===== config.mk =====
export PLATFORM = asap7
export DESIGN_NAME = uart_tx_axis
export DESIGN_NICKNAME = d
export VERILOG_FILES = /design/src/rtl/uart_tx_axis.sv
export SDC_FILE = /design/constraint.sdc
export NUM_CORES = 1
export LEC_CHECK = 0
export BUFFER_PORTS_ARGS = -buffer_cell BUFx3_ASAP7_75t_R
export CAP_MARGIN = 20
export CORE_AREA = 1 1 7.6 7.8
export CORNER = TC
export CTS_CLUSTER_DIAMETER = 25
export DETAILED_ROUTE_END_ITERATION = 8
export DIE_AREA = 0 0 8.6 8.8
export PLACE_DENSITY = 0.71
export SLEW_MARGIN = 10
export SYNTH_ARGS = -nofsm -noshare
export SYNTH_HDL_FRONTEND = slang
export SYNTH_SLANG_ARGS = --single-unit

===== constraint.sdc =====
# times in ps, capacitances in fF
create_clock -name aclk -period 400 [get_ports aclk]
set_clock_uncertainty 10 [all_clocks]
set_input_delay 80 -clock aclk [delete_from_list [all_inputs] [get_ports aclk]]
set_output_delay 80 -clock aclk [all_outputs]
set_load 2 [all_outputs]

===== src/rtl/uart_tx_axis.sv =====
// AXI4-Stream to UART transmitter: 8N1 framing, one byte per frame, no buffering.
// Define UART_TX_PARITY_EN to insert an even-parity bit between the data bits and the stop bit.
module uart_tx_axis #(
  parameter int unsigned AXI_DATA_WIDTH = 32,
  parameter int unsigned CLK_FREQ       = 100_000_000,
  parameter int unsigned BAUD_RATE      = 115_200
) (
  input  logic                      aclk,
  input  logic                      aresetn,
  input  logic [AXI_DATA_WIDTH-1:0] s_axis_tdata,
  input  logic                      s_axis_tvalid,
  output logic                      s_axis_tready,
  output logic                      tx,
  output logic                      busy
);

  localparam int unsigned CLKS_PER_BIT = CLK_FREQ / BAUD_RATE;
  localparam int unsigned CNT_W        = (CLKS_PER_BIT > 1) ? $clog2(CLKS_PER_BIT) : 1;
  localparam logic [CNT_W-1:0] CNT_LAST = CNT_W'(CLKS_PER_BIT - 1);

  if (CLKS_PER_BIT < 2) begin : g_bad_baud
    $error("uart_tx_axis: CLK_FREQ / BAUD_RATE must be at least 2");
  end

  if (AXI_DATA_WIDTH < 8) begin : g_bad_width
    $error("uart_tx_axis: AXI_DATA_WIDTH must be at least 8");
  end else if (AXI_DATA_WIDTH > 8) begin : g_upper_unused
    logic unused_tdata;
    assign unused_tdata = ^s_axis_tdata[AXI_DATA_WIDTH-1:8];
  end

  typedef enum logic [2:0] {
    StIdle,
    StStart,
    StData,
`ifdef UART_TX_PARITY_EN
    StParity,
`endif
    StStop
  } state_e;

  state_e           state_q, state_d;
  logic [CNT_W-1:0] cnt_q, cnt_d;
  logic [2:0]       idx_q, idx_d;
  logic [7:0]       shift_q, shift_d;
  logic             tx_q, tx_d;
  logic             tready_q, tready_d;
  logic             bit_done;
`ifdef UART_TX_PARITY_EN
  logic             parity_q, parity_d;
`endif

  assign bit_done = (cnt_q == CNT_LAST);

  always_comb begin
    state_d  = state_q;
    cnt_d    = bit_done ? '0 : cnt_q + 1'b1;
    idx_d    = idx_q;
    shift_d  = shift_q;
    tx_d     = tx_q;
    tready_d = tready_q;
`ifdef UART_TX_PARITY_EN
    parity_d = parity_q;
`endif
    unique case (state_q)
      StIdle: begin
        cnt_d    = '0;
        tx_d     = 1'b1;
        tready_d = 1'b1;
        // tready_q gates the handshake so the first edge after reset only raises tready.
        if (s_axis_tvalid && tready_q) begin
          state_d  = StStart;
          tx_d     = 1'b0;
          tready_d = 1'b0;
          shift_d  = s_axis_tdata[7:0];
          idx_d    = 3'd0;
`ifdef UART_TX_PARITY_EN
          parity_d = ^s_axis_tdata[7:0];
`endif
        end
      end
      StStart: begin
        if (bit_done) begin
          state_d = StData;
          tx_d    = shift_q[0];
        end
      end
      StData: begin
        if (bit_done) begin
          if (idx_q == 3'd7) begin
`ifdef UART_TX_PARITY_EN
            state_d = StParity;
            tx_d    = parity_q;
`else
            state_d = StStop;
            tx_d    = 1'b1;
`endif
          end else begin
            idx_d   = idx_q + 3'd1;
            shift_d = shift_q >> 1;
            tx_d    = shift_q[1];
          end
        end
      end
`ifdef UART_TX_PARITY_EN
      StParity: begin
        if (bit_done) begin
          state_d = StStop;
          tx_d    = 1'b1;
        end
      end
`endif
      StStop: begin
        if (bit_done) begin
          state_d  = StIdle;
          tx_d     = 1'b1;
          tready_d = 1'b1;
        end
      end
      default: begin
        state_d  = StIdle;
        cnt_d    = '0;
        tx_d     = 1'b1;
        tready_d = 1'b0;
      end
    endcase
  end

  always_ff @(posedge aclk or negedge aresetn) begin
    if (!aresetn) begin
      state_q  <= StIdle;
      cnt_q    <= '0;
      idx_q    <= 3'd0;
      shift_q  <= 8'd0;
      tx_q     <= 1'b1;
      tready_q <= 1'b0;
`ifdef UART_TX_PARITY_EN
      parity_q <= 1'b0;
`endif
    end else begin
      state_q  <= state_d;
      cnt_q    <= cnt_d;
      idx_q    <= idx_d;
      shift_q  <= shift_d;
      tx_q     <= tx_d;
      tready_q <= tready_d;
`ifdef UART_TX_PARITY_EN
      parity_q <= parity_d;
`endif
    end
  end

  assign tx            = tx_q;
  assign s_axis_tready = tready_q;
  assign busy          = (state_q != StIdle);

endmodule


==> flow_summary_export.csv, run 1 <==
group,metric,value,unit
clock_tree,cts_buffers,3,
place,gp_congestion,0.502,
global_routing,grt_pass1_wl,534,um
die,fp.dieW,8.60,um
synthesis,synth-xor-area-share,0.0245,
timing,worst_slew_pin_slew,105,ps
worst_setup_path,worst-setup-path-type,"reg -> reg",
worst_setup_path,critPathArrivalTime,344,ps
worst_setup_path,cp-start-kind,"flip-flop",
routing,viasPerCell,6.12,
timing,rsz0062_at_grt,"false",
hold_path,hp-class,"in -> async",
finish,drive_above_1_share,0.246,
worst_setup_path,cp_num_buf_inv,0,
place,dp_hpwl,240,um
timing,setup_viol,0,
synthesis,netlist_area,19.7,um2
clock_tree,clkTransAtPathRegs,40,ps
synthesis,ys_types,25,
die,coreArea,42.3,um2
worst_setup_path,required,424,ps
timing,min_period,320,ps
die,die_y,8.80,um
worst_setup_path,cp_cell_sequence,"OR5x1 > OR3x1 > OR3x1 > XOR2x2 > AND2x2",
clock_tree,cts_setup_buffers,0,
die,die_area,75.7,um2
synthesis,avgSynthCellArea,0.149,um2
run,max_cap_viol_count,0,
clock_tree,h-tree-depth,1,
die,io_pins,38,
worst_setup_path,max_stage_delay,86,ps
worst_setup_path,rr_startpoint,"cnt_q[0]",
routing,route.vias.total,1340,
routing,drtIter0Drc,34,
timing,setup_slack,80.1,ps
worst_setup_path,end_kind,"flip-flop",
worst_setup_path,cp_slowest_cell,"DFFASRHQNx1",
synthesis,yosys.area_share.simple,0.231,
clock_tree,cts_tree,"built",
synthesis,synth_comb_area_leader,"simple AND/OR/NAND/NOR gates",
clock_tree,cts-resized-gates,0,
global_routing,gr-total-overflow,0,
worst_setup_path,worst_path_most_repeated_cell,"OR3x1",
synthesis,synth_warnings,1,
global_routing,grt_max_degree,26,
timing,slew-limit-headroom,0.672,
clock_tree,holdBufCountCts,0,
global_routing,grt_pass1_vias,1246,
routing,drc,0,
clock_tree,clk_latency,49,ps
clock_tree,clockBufferDepth,2,
global_routing,grt_usage,0.0539,
timing,tns,0,ps
synthesis,synth_ff_type,"DFFASRHQNx1",
finish,final.fill_count,239,
die,start_util,0.465,
timing,hold_violations,0,
clock_tree,clock-sinks,25,
die,row_count,24,
place,io_buffers,13,
worst_setup_path,reg2reg_to,"cnt_q[9]",
routing,routed_wl,321,um
routing,routedWlPerCell,1.47,um
clock_tree,clock-root-buffer,"BUFx2",
worst_setup_path,cp_max_fo,6,
timing,finalCritPeriodShare,0.800,
routing,dr.pass1.iters,4,
synthesis,synth_async_sr_flop_share,1.00,
run_status,status,"finished, final reports clean",
worst_setup_path,reg2reg_depth,5,
synthesis,synthCells,132,
power_and_ir_drop,vdd_drop_max,0.00198,V
timing,fmax,3130,MHz
worst_setup_path,cp_top_family,"simple AND/OR/NAND/NOR gates",
place,pre_cts_slack,86.3,ps
power_and_ir_drop,p_leak,0.0148,uW
finish,antenna_cells,0,
synthesis,seq_area_frac_synth,0.482,
routing,antenna_left,0,
synthesis,ys_ff_latch,25,
worst_setup_path,rrSetupSlack,80,ps
finish,area_growth,19.1,%
synthesis,synthAdderAreaFrac,0,
timing,drv_slew,0,
synthesis,synth_compound_area_frac,0.222,
power_and_ir_drop,powerDensity,9600,nW/um2
finish,nets,207,
cell families (layout without fill, tap and decap cells):
family	after synthesis	count (layout)
other	1	25
flip-flops	25	25
buffers and inverters	15	30
AO/OA/AOI/OAI	39	39
AND/OR/NAND/NOR	49	49
XOR/XNOR	3	3
synth_stat cells (2+ instances only):
cell,number,share of area
AO21x1,8,0.036
OA211x2,4,0.024
AND4x1,3,0.016
BUFx2,3,0.011
OAI21x1,7,0.042
OA21x2,6,0.031
XOR2x2,2,0.016
OR3x1,6,0.027
OR5x1,2,0.012
AOI21x1,10,0.059
OR2x2,2,0.0089
NAND2x1,8,0.036
INVx1,12,0.027
OR4x1,2,0.010
AND3x1,9,0.040
OAI22x1,2,0.015
DFFASRHQNx1,25,0.48
AND2x2,7,0.031
NOR2x1,8,0.036
layout by cell type (no fill, tap or decap), drive strengths merged, types with 3 or more instances in the layout:
master and n:
DFFASRHQN 25, TIEHI 25, BUF 18, INV 12
AOI21 10, AND3 9, NOR2 9, NAND2 8
AO21 8, AND2 7, OAI21 7, OR3 6
OA21 6, OA211 4, AND4 3
power breakdown:
group	leakage (uW)	total (uW)	internal, uW	switching [uW]
sequential	0.00402	104	84.6	19.9
clock	0.000273	31.1	10.2	20.9
combinational	0.0105	89.3	43.3	46.0
final cells by class:
class	count	area (um2)	share of cell area
Clock buffer	4	0.292	0.0125
Inverter	12	0.525	0.0224
Multi-Input combinational cell	91	9.40	0.402
Sequential cell	25	9.48	0.405
Tap cell	48	1.40	0.0598
Tie cell	25	1.09	0.0467
Timing Repair Buffer	14	1.22	0.0523
state kept, by name (all words and copies together) (netlist names):
signal / count
shift_q: 8
tx: 1
s_axis_tready: 1
state_q: 2
cnt_q: 10
idx_q: 3
routing by layer:
layer | routed length (um) | GRT usage
M6 | 0 | 0
M5 | 8 | 0.0167
M7 | 0 | 0
M4 | 29 | 0.0155
M3 | 166 | 0.107
M2 | 117 | 0.123
how the worst max path moves through the flow:
stage,startpoint,to,depth (start not counted)
after floorplan,cnt_q[0],cnt_q[9],5
after detailed placement,cnt_q[0],shift_q[6],5
final,cnt_q[0],cnt_q[9],5
after global routing,state_q[0],busy,2
after CTS,state_q[0],busy,2
after global placement,cnt_q[0],shift_q[6],5
through the flow:
step	cell area (um2)	utilization	hold WS [ps]	power, uW	cells
2_1_floorplan	20.7	-	43.3	178	156
4_1_cts	23.4	0.553	18.9	227	219
6_report	23.4	0.553	18.9	225	219
3_5_place_dp	23.1	0.546	46.6	196	215
3_3_place_gp	23.1	0.546	46.1	194	215
5_1_grt	23.4	0.553	17.6	234	219
Note: power is estimated with default switching activity, not from simulation.
==> run 2: changes to the inputs <==
--- a/config.mk
+++ b/config.mk
@@ -12,7 +12,7 @@
 export CTS_CLUSTER_DIAMETER = 25
 export DETAILED_ROUTE_END_ITERATION = 8
 export DIE_AREA = 0 0 8.6 8.8
-export PLACE_DENSITY = 0.71
+export PLACE_DENSITY = 0.74
 export SLEW_MARGIN = 10
 export SYNTH_ARGS = -nofsm -noshare
 export SYNTH_HDL_FRONTEND = slang
==> constraint.sdc (replaced) <==
# times in ps, capacitances in fF
create_clock -name aclk -period 259 [get_ports aclk]
set_clock_uncertainty 10 [all_clocks]
set_input_delay 51.8 -clock aclk [delete_from_list [all_inputs] [get_ports aclk]]
set_output_delay 51.8 -clock aclk [all_outputs]
set_load 2 [all_outputs]
==> run 2 against run 1 <==
The flow now finishes with violations (setup timing). Maximum frequency grew 17%. Worst setup slack worse by 94 ps. Non-clock buffer count up 39. Largest power group is now combinational cells. Combinational power rose by 130%. Critical path type unchanged. Highest routed layer unchanged. Global-route usage is 0.95 points higher. Count of clock-buffer cells in the layout stayed put. Design area grew 18%. Worst hold slack lost 14 ps. Register-to-register slack worse by 94 ps. Power rose by 78%. Critical path depth unchanged. Sequential share of layout area is 6.2 points lower.
==> flow_summary_export.csv, run 2 (synthesis gave the netlist of run 1 again) <==
group,metric,value,unit
finish,drive_above_1_share,0.408,
worst_setup_path,end_kind,"flip-flop",
finish,largest_reg_flops,10,
routing,dr.pass1.iters,2,
routing,drc,0,
worst_setup_path,critPathArrivalTime,298,ps
routing,drtIter0Drc,31,
worst_setup_path,cp_max_fo,2,
clock_tree,cts_tree,"built",
worst_setup_path,worst_path_most_repeated_cell,"OR3x1",
worst_setup_path,cp_slowest_cell,"DFFASRHQNx1",
routing,wl_m2,145,um
run_status,violations,"setup timing",
timing,drv_slew,0,
global_routing,grt_pass1_wl,621,um
place,dp_hpwl,269,um
finish,final_cell_mix,"44 x BUFx3, 25 x DFFASRHQNx1, 25 x TIEHIx1, 10 x INVx1, 10 x AOI21x1",
worst_setup_path,cp_cell_sequence,"OR5x1 > OR3x1 > OR3x1 > XOR2x2 > AND2x2",
run_status,status,"finished, violations left",
finish,largest_register,"cnt_q",
clock_tree,cts_buffers,3,
run,max_cap_viol_count,0,
clock_tree,clkTransAtPathRegs,41,ps
routing,routed_wl,383,um
finish,antenna_cells,0,
place,gp_congestion,0.500,
finish,final.fill_count,219,
die,row_count,24,
power_and_ir_drop,vdd_drop_max,0.00341,V
power_and_ir_drop,p_leak,0.0237,uW
die,start_util,0.465,
worst_setup_path,max_stage_delay,71,ps
timing,min_period,273,ps
die,coreArea,42.3,um2
timing,hold_slack,4.43,ps
routing,route.vias.total,1564,
timing,setup_slack,-14.1,ps
die,die_area,75.7,um2
finish,reg_top3,"cnt_q x10, shift_q x8, idx_q x3",
worst_setup_path,cp-start-kind,"flip-flop",
clock_tree,clk_latency,50,ps
global_routing,grt_usage,0.0634,
timing,worst_slew_pin_slew,81.5,ps
finish,final_common_cell,"BUFx3",
timing,setup_viol,8,
worst_setup_path,worst-setup-path-type,"reg -> reg",
timing,finalCritPeriodShare,1.05,
routing,routed-wl-m3,203,um
timing,rsz0062_at_grt,"true",
worst_setup_path,cp_num_buf_inv,0,
routing,viasPerCell,6.04,
routing,antenna_left,0,
place,io_buffers,13,
clock_tree,clock-root-buffer,"BUFx2",
global_routing,grt_max_degree,26,
global_routing,grt_pass1_vias,1450,
power_and_ir_drop,powerDensity,14500,nW/um2
worst_setup_path,cp_top_family,"simple AND/OR/NAND/NOR gates",
clock_tree,h-tree-depth,1,
finish,final_util,0.653,
routing,routedWlPerCell,1.48,um
die,die_y,8.80,um
global_routing,gr-total-overflow,0,
timing,slew-limit-headroom,0.745,
finish,nets,247,
finish,area_growth,40.6,%
timing,fmax,3660,MHz
power_and_ir_drop,totalPowerFinal,401,uW
worst_setup_path,required,284,ps
timing,hold_violations,0,
clock_tree,clock-sinks,25,
die,io_pins,38,
routing,m4_length,24,um
clock_tree,clockBufferDepth,2,
die,fp.dieW,8.60,um
hold_path,hp-class,"in -> reg",
run 2: cell types whose count changed in the layout (fill, tap and decap cells not counted), moves of 2 or more:
cell / delta
AND2x4: +2
NAND2x1: -2
NAND2x2: +2
BUFx6f: +7
AND2x2: -2
INVx1: -2
BUFx3: +30
INVx2: +2
run 2: metal layers:
layer,vias up,track usage,part of all wire
M7,-,0,0
M6,0,0,0
M5,0,0.0178,0.023
M4,11,0.0145,0.063
M3,85,0.135,0.53
M2,876,0.140,0.38
M1,592,-,-
run 2: stage by stage:
stage                     instances  setup TNS, ps  setup slack [ps]  cell area, um2
after floorplan                 156           -198             -34.2            20.7
final                           259          -56.4             -14.1            27.7
after CTS                       254          -45.3             -9.87            26.9
after global placement          240          -8.99             -2.33            25.4
after global routing            259           -120             -17.3            27.7
after detailed placement        240          -14.5             -5.10            25.4
run 2: path summary, 6_finish.rpt:
| path | from | endpoint | cells past startpoint | slack (ps) |
|---|---|---|---|---|
| hold reg to reg | shift_q[6] | shift_q[6] | 1 | 45 |
| setup reg to reg | cnt_q[4] | cnt_q[9] | 5 | -14 |
| hold / removal | s_axis_tdata[7] | shift_q[7] | 3 | 4 |
| min in group asynchronous | aresetn | shift_q[7] | 2 | 5 |
| setup / recovery | cnt_q[4] | cnt_q[9] | 5 | -14 |
| max in group asynchronous | aresetn | tx | 2 | 185 |
run 2: report_power, final:
group / switching (uW) / internal, uW / total [uW]
Combinational: 97.1 / 105 / 202
Clock: 33.6 / 15.8 / 49.5
Sequential: 19.4 / 130 / 150
Total: 150 / 251 / 401
run 2: what timing repair did:
action / CTS / global route
hold endpoints to repair: 24 / 0
pin swaps: 8 / 10
hold buffers: 1 / 0
gates resized for setup: 4 / 8
setup buffers: 8 / 5
endpoints found under the setup margin: 14 / 16
cloned: 1 / 0
run 2: area by class of cell:
| class | count | area (um2) | area share |
|---|---|---|---|
| Sequential cell | 25 | 9.48 | 0.343 |
| Tap cell | 48 | 1.40 | 0.0506 |
| Timing Repair Buffer | 53 | 5.06 | 0.183 |
| Inverter | 12 | 0.554 | 0.0200 |
| Clock buffer | 4 | 0.292 | 0.0105 |
| Tie cell | 25 | 1.09 | 0.0395 |
| Multi-Input combinational cell | 92 | 9.78 | 0.354 |
run 2: worst min-delay path, stage by stage:
cell,delay (ps)
BUFx3,14
NAND2x1,12
OAI21x1,8
==> run 3: changes to the inputs <==
--- a/config.mk
+++ b/config.mk
@@ -12,7 +12,7 @@
 export CTS_CLUSTER_DIAMETER = 25
 export DETAILED_ROUTE_END_ITERATION = 8
 export DIE_AREA = 0 0 8.6 8.8
-export PLACE_DENSITY = 0.74
+export PLACE_DENSITY = 0.72
 export SLEW_MARGIN = 10
 export SYNTH_ARGS = -nofsm -noshare
 export SYNTH_HDL_FRONTEND = slang
==> run 3 against run 2 <==
The flow still finishes with violations (setup timing). Flip-flop and latch count unchanged. Routed wire length increased by 2.3%. Maximum frequency decreased by 0.17%. Cell count unchanged. Core utilization decreased by 0.59 points. Sequential share of layout area increased by 0.31 points. Worst setup slack got worse by 0.48 ps. Worst hold slack got worse by 3.0 ps. Critical endpoint unchanged. Largest power group unchanged. Highest routed layer unchanged.
==> flow_summary_export.csv, run 3 (synthesis gave the netlist of run 1 again) <==
group,metric,value,unit
routing,drc,0,
hold_path,hp-class,"in -> async",
run_status,status,"finished, violations left",
worst_setup_path,reg2reg_depth,5,
timing,drv_slew,0,
worst_setup_path,cp_max_fo,3,
finish,final_cell_mix,"48 x BUFx3, 25 x DFFASRHQNx1, 25 x TIEHIx1, 12 x INVx1, 10 x AOI21x1",
die,fp.dieW,8.60,um
power_and_ir_drop,p_leak,0.0232,uW
timing,finalCritPeriodShare,1.06,
timing,min_period,274,ps
timing,setup_slack,-14.6,ps
place,dp_hpwl,272,um
timing,hold_slack,1.44,ps
routing,drtIter0Drc,18,
clock_tree,cts_tree,"built",
clock_tree,clockBufferDepth,2,
finish,nets,247,
die,die_y,8.80,um
global_routing,grt_pass1_wl,649,um
finish,largest_reg_flops,10,
timing,rsz0062_at_grt,"true",
routing,routedWlPerCell,1.51,um
place,io_buffers,13,
clock_tree,cts_buffers,3,
timing,setup_viol,11,
die,die_area,75.7,um2
run_status,violations,"setup timing",
routing,viasPerCell,5.90,
place,dp_cells,238,
worst_setup_path,critPathArrivalTime,299,ps
worst_setup_path,end_kind,"flip-flop",
finish,final_util,0.647,
timing,slew-limit-headroom,0.739,
global_routing,grt_usage,0.0664,
finish,final_common_cell,"BUFx3",
power_and_ir_drop,vdd_drop_max,0.00295,V
die,io_pins,38,
finish,antenna_cells,0,
die,start_util,0.465,
global_routing,grt_max_degree,26,
clock_tree,clock-sinks,25,
die,coreArea,42.3,um2
timing,fmax,3660,MHz
worst_setup_path,cp-start-kind,"flip-flop",
finish,final.fill_count,236,
routing,routed_wl,392,um
clock_tree,clk_latency,50,ps
finish,reg_top3,"cnt_q x10, shift_q x8, idx_q x3",
global_routing,grt_pass1_vias,1459,
routing,dr.pass1.iters,2,
die,row_count,24,
finish,largest_register,"cnt_q",
clock_tree,clkTransAtPathRegs,42,ps
timing,hold_violations,0,
routing,route.vias.total,1528,
clock_tree,h-tree-depth,1,
global_routing,gr-total-overflow,0,
run,max_cap_viol_count,0,
timing,tns,-106,ps
finish,drive_above_1_share,0.398,
worst_setup_path,rrSetupSlack,-15,ps
finish,area_growth,39.4,%
timing,worst_slew_pin_slew,83.6,ps
routing,antenna_left,0,
power_and_ir_drop,powerDensity,14200,nW/um2
place,gp_congestion,0.499,
worst_setup_path,worst-setup-path-type,"reg -> reg",
worst_setup_path,required,285,ps
finish,layout.cells.non_filler,259,
clock_tree,clock-root-buffer,"BUFx2",
==> run 3: stage by stage <==
stage | cell area [um2] | setup slack [ps] | power [uW]
final | 27.4 | -14.6 | 388
after global routing | 27.4 | -20.7 | 402
after CTS | 26.7 | -14.0 | 375
after detailed placement | 25.2 | -16.6 | 327
after global placement | 25.2 | -16.3 | 324
after floorplan | 20.7 | -34.2 | 275
==> run 3: area by class of cell <==
cell class / instances / area [um2] / area share
multi-input combinational: 91 / 9.70 / 0.354
sequential: 25 / 9.48 / 0.346
timing repair buffer: 54 / 4.93 / 0.180
tap: 48 / 1.40 / 0.0511
tie: 25 / 1.09 / 0.0399
inverter: 12 / 0.525 / 0.0191
clock buffer: 4 / 0.292 / 0.0106
==> run 3: path summary, 6_finish.rpt <==
path	start	end
hold / removal	aresetn	idx_q[1]
max in group asynchronous	aresetn	tx
hold reg to reg	shift_q[7]	shift_q[7]
min in group aclk	s_axis_tdata[7]	shift_q[7]
setup / recovery	cnt_q[1]	cnt_q[9]
setup reg to reg	cnt_q[1]	cnt_q[9]
==> run 3: what timing repair did <==
item	4_1_cts	5_1_grt
cloned	1	0
setup buffers	11	4
setup endpoints to repair	18	17
resized for setup	1	7
endpoints found under the hold margin	24	0
hold buffers	1	0
pin swaps	5	6
==> run 3: where the power goes <==
part	internal, uW	leakage (uW)	switching, uW
registers	130	0.00402	19.2
logic	96.6	0.0189	92.6
clock network	15.8	0.000273	33.7
total	243	0.0232	146
==> run 3: critical path: stages (launching register included) <==
cell         delay (ps)
DFFASRHQNx1          75
OR5x1                51
OR3x1                34
OR3x1                35
XOR2x2               35
AND2x2               19
==> run 3: metal layers <==
metal	vias to the layer above	global-route usage	routed length [um]
M3	68	0.141	206
M7	-	0	0
M2	858	0.144	148
M4	11	0.0172	27
M5	0	0.0184	8
M1	591	-	-
M6	0	0	0
